## src/rtl/sc_obc_sysreg_pkg.sv

```systemverilog
// Shared definitions for the OBC system register block.
// Holds the register byte offsets, the AXI response codes and the byte-strobe helpers.
package sc_obc_sysreg_pkg;

   localparam int unsigned OFS_VERSION  = 32'h00;
   localparam int unsigned OFS_SCRATCH  = 32'h04;
   localparam int unsigned OFS_CONTROL  = 32'h08;
   localparam int unsigned OFS_STATUS   = 32'h0C;
   localparam int unsigned OFS_IRQ_STAT = 32'h10;
   localparam int unsigned OFS_IRQ_EN   = 32'h14;
   localparam int unsigned OFS_UPTIME   = 32'h18;

   localparam logic [1:0] RESP_OKAY   = 2'b00;
   localparam logic [1:0] RESP_SLVERR = 2'b10;

   // Expand a 4-bit byte strobe into a 32-bit bit mask.
   function automatic logic [31:0] strb_mask(input logic [3:0] strb);
      logic [31:0] m;
      for (int i = 0; i < 4; i++) begin
         m[8*i +: 8] = {8{strb[i]}};
      end
      return m;
   endfunction

   // Replace only the strobed byte lanes of cur with wdata.
   function automatic logic [31:0] strb_merge(input logic [31:0] cur,
                                              input logic [31:0] wdata,
                                              input logic [3:0]  strb);
      logic [31:0] m;
      m = strb_mask(strb);
      return (cur & ~m) | (wdata & m);
   endfunction

endpackage

```

## src/rtl/sc_obc_irq_capture.sv

```systemverilog
// Edge-captured interrupt status with enable masking and a registered level IRQ.
// Ports: clk/reset (sync, active high); irq_in raw sources; clr W1C mask (already
// gated by the write commit); en enable mask; stat sticky status; irq level output.
module sc_obc_irq_capture #(
   parameter int unsigned NUM_IRQ = 8
) (
   input  logic               clk,
   input  logic               reset,
   input  logic [NUM_IRQ-1:0] irq_in,
   input  logic [NUM_IRQ-1:0] clr,
   input  logic [NUM_IRQ-1:0] en,
   output logic [NUM_IRQ-1:0] stat,
   output logic               irq
);

   logic [NUM_IRQ-1:0] irq_q;

   // A new rising edge is OR-ed in after the clear, so set beats clear in the same cycle.
   always_ff @(posedge clk) begin
      if (reset) begin
         irq_q <= '0;
         stat  <= '0;
         irq   <= 1'b0;
      end else begin
         irq_q <= irq_in;
         stat  <= (stat & ~clr) | (irq_in & ~irq_q);
         irq   <= |(stat & en);
      end
   end

endmodule

```

## src/rtl/sc_obc_sysreg_axil.sv

```systemverilog
// AXI4-Lite system register file for the PS: VERSION, SCRATCH, CONTROL, STATUS,
// IRQ_STAT (W1C), IRQ_EN and, with SC_OBC_SYSREG_UPTIME_EN defined, UPTIME at 0x18.
// Ports: CLK/RESET (sync, active high); S_AXI_* AXI4-Lite responder; CTRL_OUT control
// register; STATUS_IN live status; IRQ_IN rising-edge sources; IRQ level interrupt.
module sc_obc_sysreg_axil
   import sc_obc_sysreg_pkg::*;
#(
   parameter int unsigned ADDR_W   = 8,
   parameter logic [31:0] VERSION  = 32'h0001_0000,
   parameter int unsigned NUM_IRQ  = 8,
   parameter logic [31:0] CTRL_RST = 32'h0000_0000
) (
   input  logic               CLK,
   input  logic               RESET,
   input  logic [ADDR_W-1:0]  S_AXI_AWADDR,
   input  logic               S_AXI_AWVALID,
   output logic               S_AXI_AWREADY,
   input  logic [31:0]        S_AXI_WDATA,
   input  logic [3:0]         S_AXI_WSTRB,
   input  logic               S_AXI_WVALID,
   output logic               S_AXI_WREADY,
   output logic [1:0]         S_AXI_BRESP,
   output logic               S_AXI_BVALID,
   input  logic               S_AXI_BREADY,
   input  logic [ADDR_W-1:0]  S_AXI_ARADDR,
   input  logic               S_AXI_ARVALID,
   output logic               S_AXI_ARREADY,
   output logic [31:0]        S_AXI_RDATA,
   output logic [1:0]         S_AXI_RRESP,
   output logic               S_AXI_RVALID,
   input  logic               S_AXI_RREADY,
   output logic [31:0]        CTRL_OUT,
   input  logic [31:0]        STATUS_IN,
   input  logic [NUM_IRQ-1:0] IRQ_IN,
   output logic               IRQ
);

   localparam int unsigned IDX_W = ADDR_W - 2;

   // Word-index match against a byte offset; address bits [1:0] never take part.
   function automatic logic hit(input logic [IDX_W-1:0] idx, input int unsigned ofs);
      return idx == IDX_W'(ofs >> 2);
   endfunction

   logic               aw_full, w_full;
   logic [IDX_W-1:0]   aw_idx;
   logic [31:0]        w_data;
   logic [3:0]         w_strb;
   logic [31:0]        scratch, control;
   logic [NUM_IRQ-1:0] irq_en, irq_stat, irq_clr_c;
   logic               aw_hs_c, w_hs_c, ar_hs_c, commit_c;
   logic               aw_full_nx_c, w_full_nx_c, bvalid_nx_c, rvalid_nx_c;
   logic [1:0]         wr_resp_c, rd_resp_c;
   logic [31:0]        rd_data_c;
   logic [IDX_W-1:0]   ar_idx_c;
   logic               wr_scratch_c, wr_control_c, wr_irq_en_c, wr_irq_stat_c;
   logic               unused_addr_lsb;
`ifdef SC_OBC_SYSREG_UPTIME_EN
   logic [31:0]        uptime;
   logic               wr_uptime_c;
`endif

   assign unused_addr_lsb = ^{S_AXI_AWADDR[1:0], S_AXI_ARADDR[1:0]};
   assign CTRL_OUT        = control;

   // Handshakes and next state of the channel flags; one write outstanding at a time.
   always_comb begin
      aw_hs_c      = S_AXI_AWVALID && S_AXI_AWREADY;
      w_hs_c       = S_AXI_WVALID && S_AXI_WREADY;
      ar_hs_c      = S_AXI_ARVALID && S_AXI_ARREADY;
      commit_c     = aw_full && w_full && (!S_AXI_BVALID || S_AXI_BREADY);
      aw_full_nx_c = commit_c ? 1'b0 : (aw_full || aw_hs_c);
      w_full_nx_c  = commit_c ? 1'b0 : (w_full || w_hs_c);
      bvalid_nx_c  = commit_c || (S_AXI_BVALID && !S_AXI_BREADY);
      rvalid_nx_c  = ar_hs_c || (S_AXI_RVALID && !S_AXI_RREADY);
   end

   // Write decode of the buffered address; enables are qualified by the commit.
   always_comb begin
      wr_resp_c     = RESP_SLVERR;
      wr_scratch_c  = 1'b0;
      wr_control_c  = 1'b0;
      wr_irq_en_c   = 1'b0;
      wr_irq_stat_c = 1'b0;
`ifdef SC_OBC_SYSREG_UPTIME_EN
      wr_uptime_c   = 1'b0;
`endif
      if (hit(aw_idx, OFS_SCRATCH)) begin
         wr_resp_c    = RESP_OKAY;
         wr_scratch_c = commit_c;
      end else if (hit(aw_idx, OFS_CONTROL)) begin
         wr_resp_c    = RESP_OKAY;
         wr_control_c = commit_c;
      end else if (hit(aw_idx, OFS_IRQ_STAT)) begin
         wr_resp_c     = RESP_OKAY;
         wr_irq_stat_c = commit_c;
      end else if (hit(aw_idx, OFS_IRQ_EN)) begin
         wr_resp_c   = RESP_OKAY;
         wr_irq_en_c = commit_c;
      end
`ifdef SC_OBC_SYSREG_UPTIME_EN
      else if (hit(aw_idx, OFS_UPTIME)) begin
         wr_resp_c   = RESP_OKAY;
         wr_uptime_c = commit_c;
      end
`endif
      irq_clr_c = wr_irq_stat_c ? NUM_IRQ'(w_data & strb_mask(w_strb)) : '0;
   end

   // Read mux; sampled into RDATA on the AR handshake, so it sees pre-write values.
   always_comb begin
      ar_idx_c  = S_AXI_ARADDR[ADDR_W-1:2];
      rd_data_c = '0;
      rd_resp_c = RESP_OKAY;
      if (hit(ar_idx_c, OFS_VERSION))       rd_data_c = VERSION;
      else if (hit(ar_idx_c, OFS_SCRATCH))  rd_data_c = scratch;
      else if (hit(ar_idx_c, OFS_CONTROL))  rd_data_c = control;
      else if (hit(ar_idx_c, OFS_STATUS))   rd_data_c = STATUS_IN;
      else if (hit(ar_idx_c, OFS_IRQ_STAT)) rd_data_c = 32'(irq_stat);
      else if (hit(ar_idx_c, OFS_IRQ_EN))   rd_data_c = 32'(irq_en);
`ifdef SC_OBC_SYSREG_UPTIME_EN
      else if (hit(ar_idx_c, OFS_UPTIME))   rd_data_c = uptime;
`endif
      else                                  rd_resp_c = RESP_SLVERR;
   end

   // Channel state, holding buffers and RW registers.
   always_ff @(posedge CLK) begin
      if (RESET) begin
         aw_full       <= 1'b0;
         w_full        <= 1'b0;
         aw_idx        <= '0;
         w_data        <= '0;
         w_strb        <= '0;
         S_AXI_AWREADY <= 1'b0;
         S_AXI_WREADY  <= 1'b0;
         S_AXI_BVALID  <= 1'b0;
         S_AXI_BRESP   <= RESP_OKAY;
         S_AXI_ARREADY <= 1'b0;
         S_AXI_RVALID  <= 1'b0;
         S_AXI_RDATA   <= '0;
         S_AXI_RRESP   <= RESP_OKAY;
         scratch       <= '0;
         control       <= CTRL_RST;
         irq_en        <= '0;
      end else begin
         aw_full       <= aw_full_nx_c;
         w_full        <= w_full_nx_c;
         S_AXI_AWREADY <= !aw_full_nx_c;
         S_AXI_WREADY  <= !w_full_nx_c;
         S_AXI_BVALID  <= bvalid_nx_c;
         S_AXI_RVALID  <= rvalid_nx_c;
         S_AXI_ARREADY <= !rvalid_nx_c;
         if (aw_hs_c) aw_idx <= S_AXI_AWADDR[ADDR_W-1:2];
         if (w_hs_c) begin
            w_data <= S_AXI_WDATA;
            w_strb <= S_AXI_WSTRB;
         end
         if (commit_c) S_AXI_BRESP <= wr_resp_c;
         if (ar_hs_c) begin
            S_AXI_RDATA <= rd_data_c;
            S_AXI_RRESP <= rd_resp_c;
         end
         if (wr_scratch_c) scratch <= strb_merge(scratch, w_data, w_strb);
         if (wr_control_c) control <= strb_merge(control, w_data, w_strb);
         if (wr_irq_en_c)  irq_en  <= NUM_IRQ'(strb_merge(32'(irq_en), w_data, w_strb));
      end
   end

`ifdef SC_OBC_SYSREG_UPTIME_EN
   // Free-running uptime counter; any committed write clears it.
   always_ff @(posedge CLK) begin
      if (RESET)            uptime <= '0;
      else if (wr_uptime_c) uptime <= '0;
      else                  uptime <= uptime + 32'd1;
   end
`endif

   sc_obc_irq_capture #(.NUM_IRQ(NUM_IRQ)) u_irq (
      .clk    (CLK),
      .reset  (RESET),
      .irq_in (IRQ_IN),
      .clr    (irq_clr_c),
      .en     (irq_en),
      .stat   (irq_stat),
      .irq    (IRQ)
   );

endmodule
```

## config.mk

```make
export PLATFORM = ihp-sg13g2
export DESIGN_NAME = sc_obc_sysreg_axil
export DESIGN_NICKNAME = d
export VERILOG_FILES = /design/src/rtl/sc_obc_sysreg_pkg.sv /design/src/rtl/sc_obc_irq_capture.sv /design/src/rtl/sc_obc_sysreg_axil.sv
export SDC_FILE = /design/constraint.sdc
export NUM_CORES = 1
export LEC_CHECK = 0
export ABC_AREA = 1
export ABC_CLOCK_PERIOD_IN_PS = 1060
export BUFFER_PORTS_ARGS = -buffer_cell sg13g2_buf_2
export CAP_MARGIN = 20
export CORE_AREA = 22 22 222 225
export DETAILED_ROUTE_END_ITERATION = 10
export DIE_AREA = 0 0 244 247
export PLACE_DENSITY = 0.67
export SETUP_SLACK_MARGIN = 0.5
export SYNTH_ARGS = -nofsm -noshare
export SYNTH_HDL_FRONTEND = slang
export SYNTH_HIERARCHICAL = 1
export SYNTH_SLANG_ARGS = --single-unit
```

## constraint.sdc

```tcl
create_clock -name CLK -period 1.06 [get_ports CLK]
set_input_delay 0.053 -clock CLK [delete_from_list [all_inputs] [get_ports CLK]]
set_output_delay 0.053 -clock CLK [all_outputs]
set_load 0.03 [all_outputs]
```

# --- Word-level counts from Yosys, hierarchy flattened ---
# Index checks and enable logic that the tools add are counted.
classes:
  n_mux: 29
  reduce_logical: 20
  bitwise: 14
  eq_ne: 9
ops:
  columns: ["operator", "count"]
  rows:
  - ["32-bit two-way mux", 4]
  - ["32-bit bitwise AND", 3]
  - ["32-bit bitwise OR", 2]
  - ["8-bit bitwise AND", 4]
  - ["32-bit NOT", 1]
  - ["6-bit by 3-bit equality test with 1-bit output, second input constant", 4]
  - ["8-bit two-way mux", 3]
  - ["2-bit two-way mux", 10]
  - ["6-bit by 2-bit equality test with 1-bit output, second input constant", 3]
  - ["8-bit NOT", 2]
  - ["8-bit bitwise OR", 2]
  - ["6-bit by 1-bit equality test with 1-bit output, second input constant", 2]
  - ["1-bit two-way mux", 12]
  - ["8-bit OR reduction", 1]
  - ["1-bit logical AND", 7]
  - ["1-bit logical NOT", 6]
  - ["6-bit logical NOT", 1]
  - ["1-bit logical OR", 5]
totals:
  inputBits: 99
  register_bits: 174

# --- Depth between registers and ports, before layout ---
depth:
  ltp_word: 10
  ltp_mapped: 10
  mapped_depth_nobuf: 9

# --- By module ---
# Netlist, hierarchy kept.
modules_own_cells:
  columns: ["mod", "cells_per_inst", "seq_area_each_um2", "area_each_um2", "instances"]
  rows:
  - ["sc_obc_sysreg_axil", 1005, 7593.3, 14386.4, 1]
  - ["sc_obc_irq_capture", 75, 832.8, 1400.4, 1]

# --- Least setup slack after synthesis ---
# No wires, ideal clock.
synth_path:
  path_kind: "register to register"
  startpoint: "reg S_AXI_BVALID"
  endpoint: "reg u_irq.stat[5]"
  required_time_ps: 941
  slack_ps: -97
  t_arrival_ps: 1038
  stages_incl_launch_ff: 10
  setup_ps: 119
  period_less_slack_ps: 1157
  path_buffers: 1
  cell_sequence: "dfrbpq_1 > nand2b_1 > nand2b_1 > nor2_1 > buf_2 > nand2_1 > nor3_1 > inv_1 > a22oi_1 > nor2_2"
synth_via:
  elab_chain_cells: 10
synth_rtl:
  columns: ["item", "line_no", "source"]
  rows:
  - ["from (decl)", "sc_obc_sysreg_axil.sv:23", "output logic S_AXI_BVALID,"]
  - ["from (signal assigned)", "sc_obc_sysreg_axil.sv:151", "S_AXI_BVALID <= bvalid_nx_c;"]
  - ["1-bit logical NOT", "sc_obc_sysreg_axil.sv:71", "commit_c = aw_full && w_full && (!S_AXI_BVALID || S_AXI_BREADY);"]
  - ["1-bit logical OR", "sc_obc_sysreg_axil.sv:71", null]
  - ["1-bit logical AND", "sc_obc_sysreg_axil.sv:71", null]
  - ["1-bit two-way mux", "sc_obc_sysreg_axil.sv:94", "end else if (hit(aw_idx, OFS_IRQ_STAT)) begin"]
  - ["1-bit two-way mux", "sc_obc_sysreg_axil.sv:91", "end else if (hit(aw_idx, OFS_CONTROL)) begin"]
  - ["1-bit two-way mux", "sc_obc_sysreg_axil.sv:88", "if (hit(aw_idx, OFS_SCRATCH)) begin"]
  - ["8-bit two-way mux", "sc_obc_sysreg_axil.sv:107", "irq_clr_c = wr_irq_stat_c ? NUM_IRQ'(w_data & strb_mask(w_strb)) : '0;"]
  - ["named net irq_clr_c[5]", "sc_obc_sysreg_axil.sv:50", "logic [NUM_IRQ-1:0] irq_en, irq_stat, irq_clr_c;"]
  - ["8-bit NOT", "sc_obc_irq_capture.sv:26", "stat <= (stat & ~clr) | (irq_in & ~irq_q);"]
  - ["8-bit bitwise AND", "sc_obc_irq_capture.sv:26", null]
  - ["8-bit bitwise OR", "sc_obc_irq_capture.sv:26", null]
  - ["to (signal assigned)", "sc_obc_irq_capture.sv:26", null]
  - ["to (decl)", "sc_obc_irq_capture.sv:12", "output logic [NUM_IRQ-1:0] stat,"]
# The timed path passes the listed nets, and every way through them passes these cells.
# A chain may end at the register's enable or synchronous reset.

# --- Final worst setup path ---
layout_path:
  startpoint: "reg w_full"
  endpoint: "reg scratch[1]"
layout_via:
  elab_chain_cells: 3
layout_rtl:
  columns: ["item", "line_no", "source"]
  rows:
  - ["from (decl)", "sc_obc_sysreg_axil.sv:45", "logic aw_full, w_full;"]
  - ["from (signal assigned)", "sc_obc_sysreg_axil.sv:148", "w_full <= w_full_nx_c;"]
  - ["1-bit logical AND (2 in a row)", "sc_obc_sysreg_axil.sv:71", null]
  - ["1-bit two-way mux", "sc_obc_sysreg_axil.sv:88", null]
  - ["to (signal assigned)", "sc_obc_sysreg_axil.sv:164", "if (wr_scratch_c) scratch <= strb_merge(scratch, w_data, w_strb);"]
  - ["to (decl)", "sc_obc_sysreg_axil.sv:49", "logic [31:0] scratch, control;"]
# No other way between the ends.

==> qor.yml <==
outcome:
  status: "finished, violations left"
  violations: "fanout limit, setup timing"
critical_path:
  r2r_slack_ps: -90
  cp_slowest_stage_delay_ps: 190
  rr_startpoint: "w_full$_SDFF_PP0_"
  critPathTopFamily: "simple AND/OR/NAND/NOR gates"
  critPathMaxFanout: 8
  endpoint_kind: "register"
  ff2ff_path_depth: 8
  crit_start: "w_full$_SDFF_PP0_"
  worst_ep_arrival_time_ps: 1390
  worst-path-stages: 8
  cp_slowest_cell: "dfrbpq_1"
  worst_setup_path_start_kind: "register"
  path_common_cell: "nand2_2"
  crit_required_ps: 1310
  crit_path_cell_trace: "nand2_2 > nand2b_1 > buf_2 > nor3_2 > buf_8 > nand2_2 > nand2_1 > nor2b_1"
  cp_num_buf_inv: 2
  timing.setup.critical_path_class: "reg -> reg"
grt:
  grt-ovfl-total: 0
  grt_pass1_wl_um: 64600
  antenna_found_initial: 0
  grt_use_total_pct: 9.35
  grt_pass1_vias: 9291
  grt_max_degree: 17
drt:
  drtPass1Iterations: 4
  ant_nets: 0
  wl_um: 43300
  vias: 8886
  via_per_inst: 5.11
  routedWlPerCell_um: 24.9
  drc_errors: 0
  drt-initial-drc-count: 514
placement:
  numPortBuffers: 166
  place_congestion: 0.529
  hpwl_um: 29200
  pre_cts_slack_ps: -85.9
power:
  irDropWorstVdd_mv: 17.7
  pwr-share-comb_pct: 10.6
  switching_share_pct: 18.0
  clkPwrFrac_pct: 37.7
  power.leakage_nw: 1110
  power_density_nw_per_um2: 668
  seq_power_share_pct: 51.7
  netSwitchingPower_mw: 3.22
  internal_power_mw: 14.6
clock_network:
  cts.path.max_buffers: 3
  insertion_delay_ps: 380
  numCtsBuffers: 49
  numClockSinks: 172
  root_buffer: "buf_8"
  htreeDepth: 5
  cts_tree: "built"
  path_clk_slew_ps: 30
synthesis:
  avgSynthCellArea_um2: 14.6
  synth.area.top_cells: "dfrbpq_1 53%, nor2_1 9.1%, nand2_1 6.2%"
  synthMuxAreaShare_pct: 0
  yosys.area_share.simple_pct: 28.8
  synth.cell_area_um2: 15800
  yosys.area.top_type: "dfrbpq_1"
  synth_ff_type: "dfrbpq_1"
  synth_top_cell_area_share_pct: 53.4
  synth_comb_area_leader: "simple AND/OR/NAND/NOR gates"
  yosysUniqueCellTypes: 22
  yosysSeqAreaShare_pct: 53.4
  synth_most_common_cell: "nor2_1"
  synth_warnings: 4
  synthCells: 1080
  synthXorXnorAreaFrac_pct: 0
  synth_seq_cells: 172
  yosys-top-cells-count: "199 x nor2_1, 172 x dfrbpq_1, 134 x nand2_1"
  synth_compound_area_share_pct: 10.1
sta:
  fin_skew_ps: 11.0
  min_period_ps: 1150
  worst_pin_slew_ps: 245
  setup_viol: 69
  setup_ws_ps: -85.9
  fin_tns_setup_ps: -3410
  finalMaxSlewViolations: 0
  max_freq_mhz: 873
  rsz0062_at_grt: "true"
  hold-worst-slack_ps: 31.2
  slew-limit-headroom_pct: 90.2
  final-hold-violation-count: 0
  period_share_pct: 108
  drv_fanout: 1
floorplanning:
  die_h_um: 247
  core_area_um2: 40000
  nWellTaps: 0
  fp-row-count: 53
  ios: 173
  die_w_um: 244
  initial_core_util_pct: 39.5
  dieArea_um2: 60300
layout:
  layout.nets: 1828
  drive_gt1_share_pct: 38.3
  antenna_cells: 0
  syn_to_final_growth_pct: 69.3
  n_fill_cell: 1856
hold_path:
  whs_path_depth: 3
  holdCritPathClass: "in -> reg"
  hold_path_startpoint: "RESET"
job:
  max-cap-violations: 0
[what timing repair did]
item | in CTS | in global routing
hold endpoints to repair | 94 | 1
gates resized for setup | 439 | 116
pin swaps | 73 | 46
endpoints found under the setup margin | 235 | 242
hold buffers | 89 | 1
setup buffers | 81 | 14
[path summary, 6_finish.rpt]
path,end
worst max register to register,scratch[1]$_SDFFE_PP0P_
worst min register to register,scratch[22]$_SDFFE_PP0P_
worst min-delay path,irq_en[0]$_SDFFE_PP0P_
worst max-delay path,scratch[1]$_SDFFE_PP0P_
[cells in the final DEF (no fill, tap or decap), types with 3 or more instances in the layout]
master	count
tiehi	172
buf_8	152
buf_1	148
nor2_2	117
buf_2	115
inv_1	109
nand3_1	107
dlygate4sd3_1	90
dfrbpq_2	87
nor2_1	85
dfrbpq_1	85
nand2_1	78
o21ai_1	71
nand2_2	62
a21oi_2	50
a21oi_1	46
buf_16	41
nor2b_1	38
nor3_1	27
nor3_2	23
nor2b_2	10
a22oi_1	8
buf_4	5
and2_1	3
[worst register-to-register path: stages (launching register included)]
cell      delay [ps]
dfrbpq_1         190
nand2_2           50
nand2b_1         140
buf_2            120
nor3_2           120
buf_8            120
nand2_2          120
nand2_1           70
nor2b_1          100
[area by class of cell]
cell class | instances | area [um^2] | share of cell area [%]
Clock buffer | 49 | 1500 | 5.63
Clock inverter | 12 | 65.3 | 0.244
Inverter | 100 | 561 | 2.10
Multi-Input combinational cell | 730 | 7150 | 26.8
Sequential cell | 172 | 8580 | 32.1
Tie cell | 174 | 1260 | 4.72
Timing Repair Buffer | 502 | 7600 | 28.4
[stage by stage]
| step | cell area [um^2] | power, mW | util [%] | std cells |
|---|---|---|---|---|
| final | 26700 | 17.9 | 66.8 | 1739 |
| after global routing | 26700 | 18.4 | 66.8 | 1739 |
| after CTS | 25900 | 17.7 | 64.8 | 1724 |
| after detailed placement | 19700 | 10.3 | 49.2 | 1493 |
| after global placement | 19700 | 10.3 | 49.2 | 1493 |
| after floorplan | 17600 | 9.95 | - | 1251 |
[power groups by stage]
stage	logic (mW)	clock network (mW)	registers, mW
after floorplan	0.650	0	9.30
final	1.90	6.74	9.23
after global placement	1.08	0	9.24
after global routing	2.04	7.12	9.24
after detailed placement	1.10	0	9.25
after CTS	1.71	6.80	9.22
[registers in the layout, indices dropped and copies added (netlist names)]
name	count
u_irq/irq	1
w_strb	4
S_AXI_BVALID	1
S_AXI_AWREADY	1
S_AXI_RRESP	1
S_AXI_WREADY	1
aw_full	1
S_AXI_RDATA	32
u_irq/stat	8
w_full	1
S_AXI_RVALID	1
S_AXI_BRESP	1
scratch	32
w_data	32
u_irq/irq_q	8
aw_idx	6
irq_en	8
S_AXI_ARREADY	1
CTRL_OUT	32
[cell families (layout without fill, tap and decap cells)]
logic type | after synthesis | count (layout)
AND/OR/NAND/NOR | 555 | 555
flip-flops | 172 | 172
buffers and inverters | 175 | 663
other | 3 | 174
AO/OA/AOI/OAI | 175 | 175
[per-layer routing]
metal | vias up | routed length, um | track usage (%)
Metal3 | 165 | 19200 | 15.2
Metal1 | 4763 | - | -
Metal4 | 2 | 1080 | 0.222
Metal2 | 3956 | 23000 | 22.7
Metal5 | - | 1 | 0
Note: power is estimated with default switching activity, not from simulation.
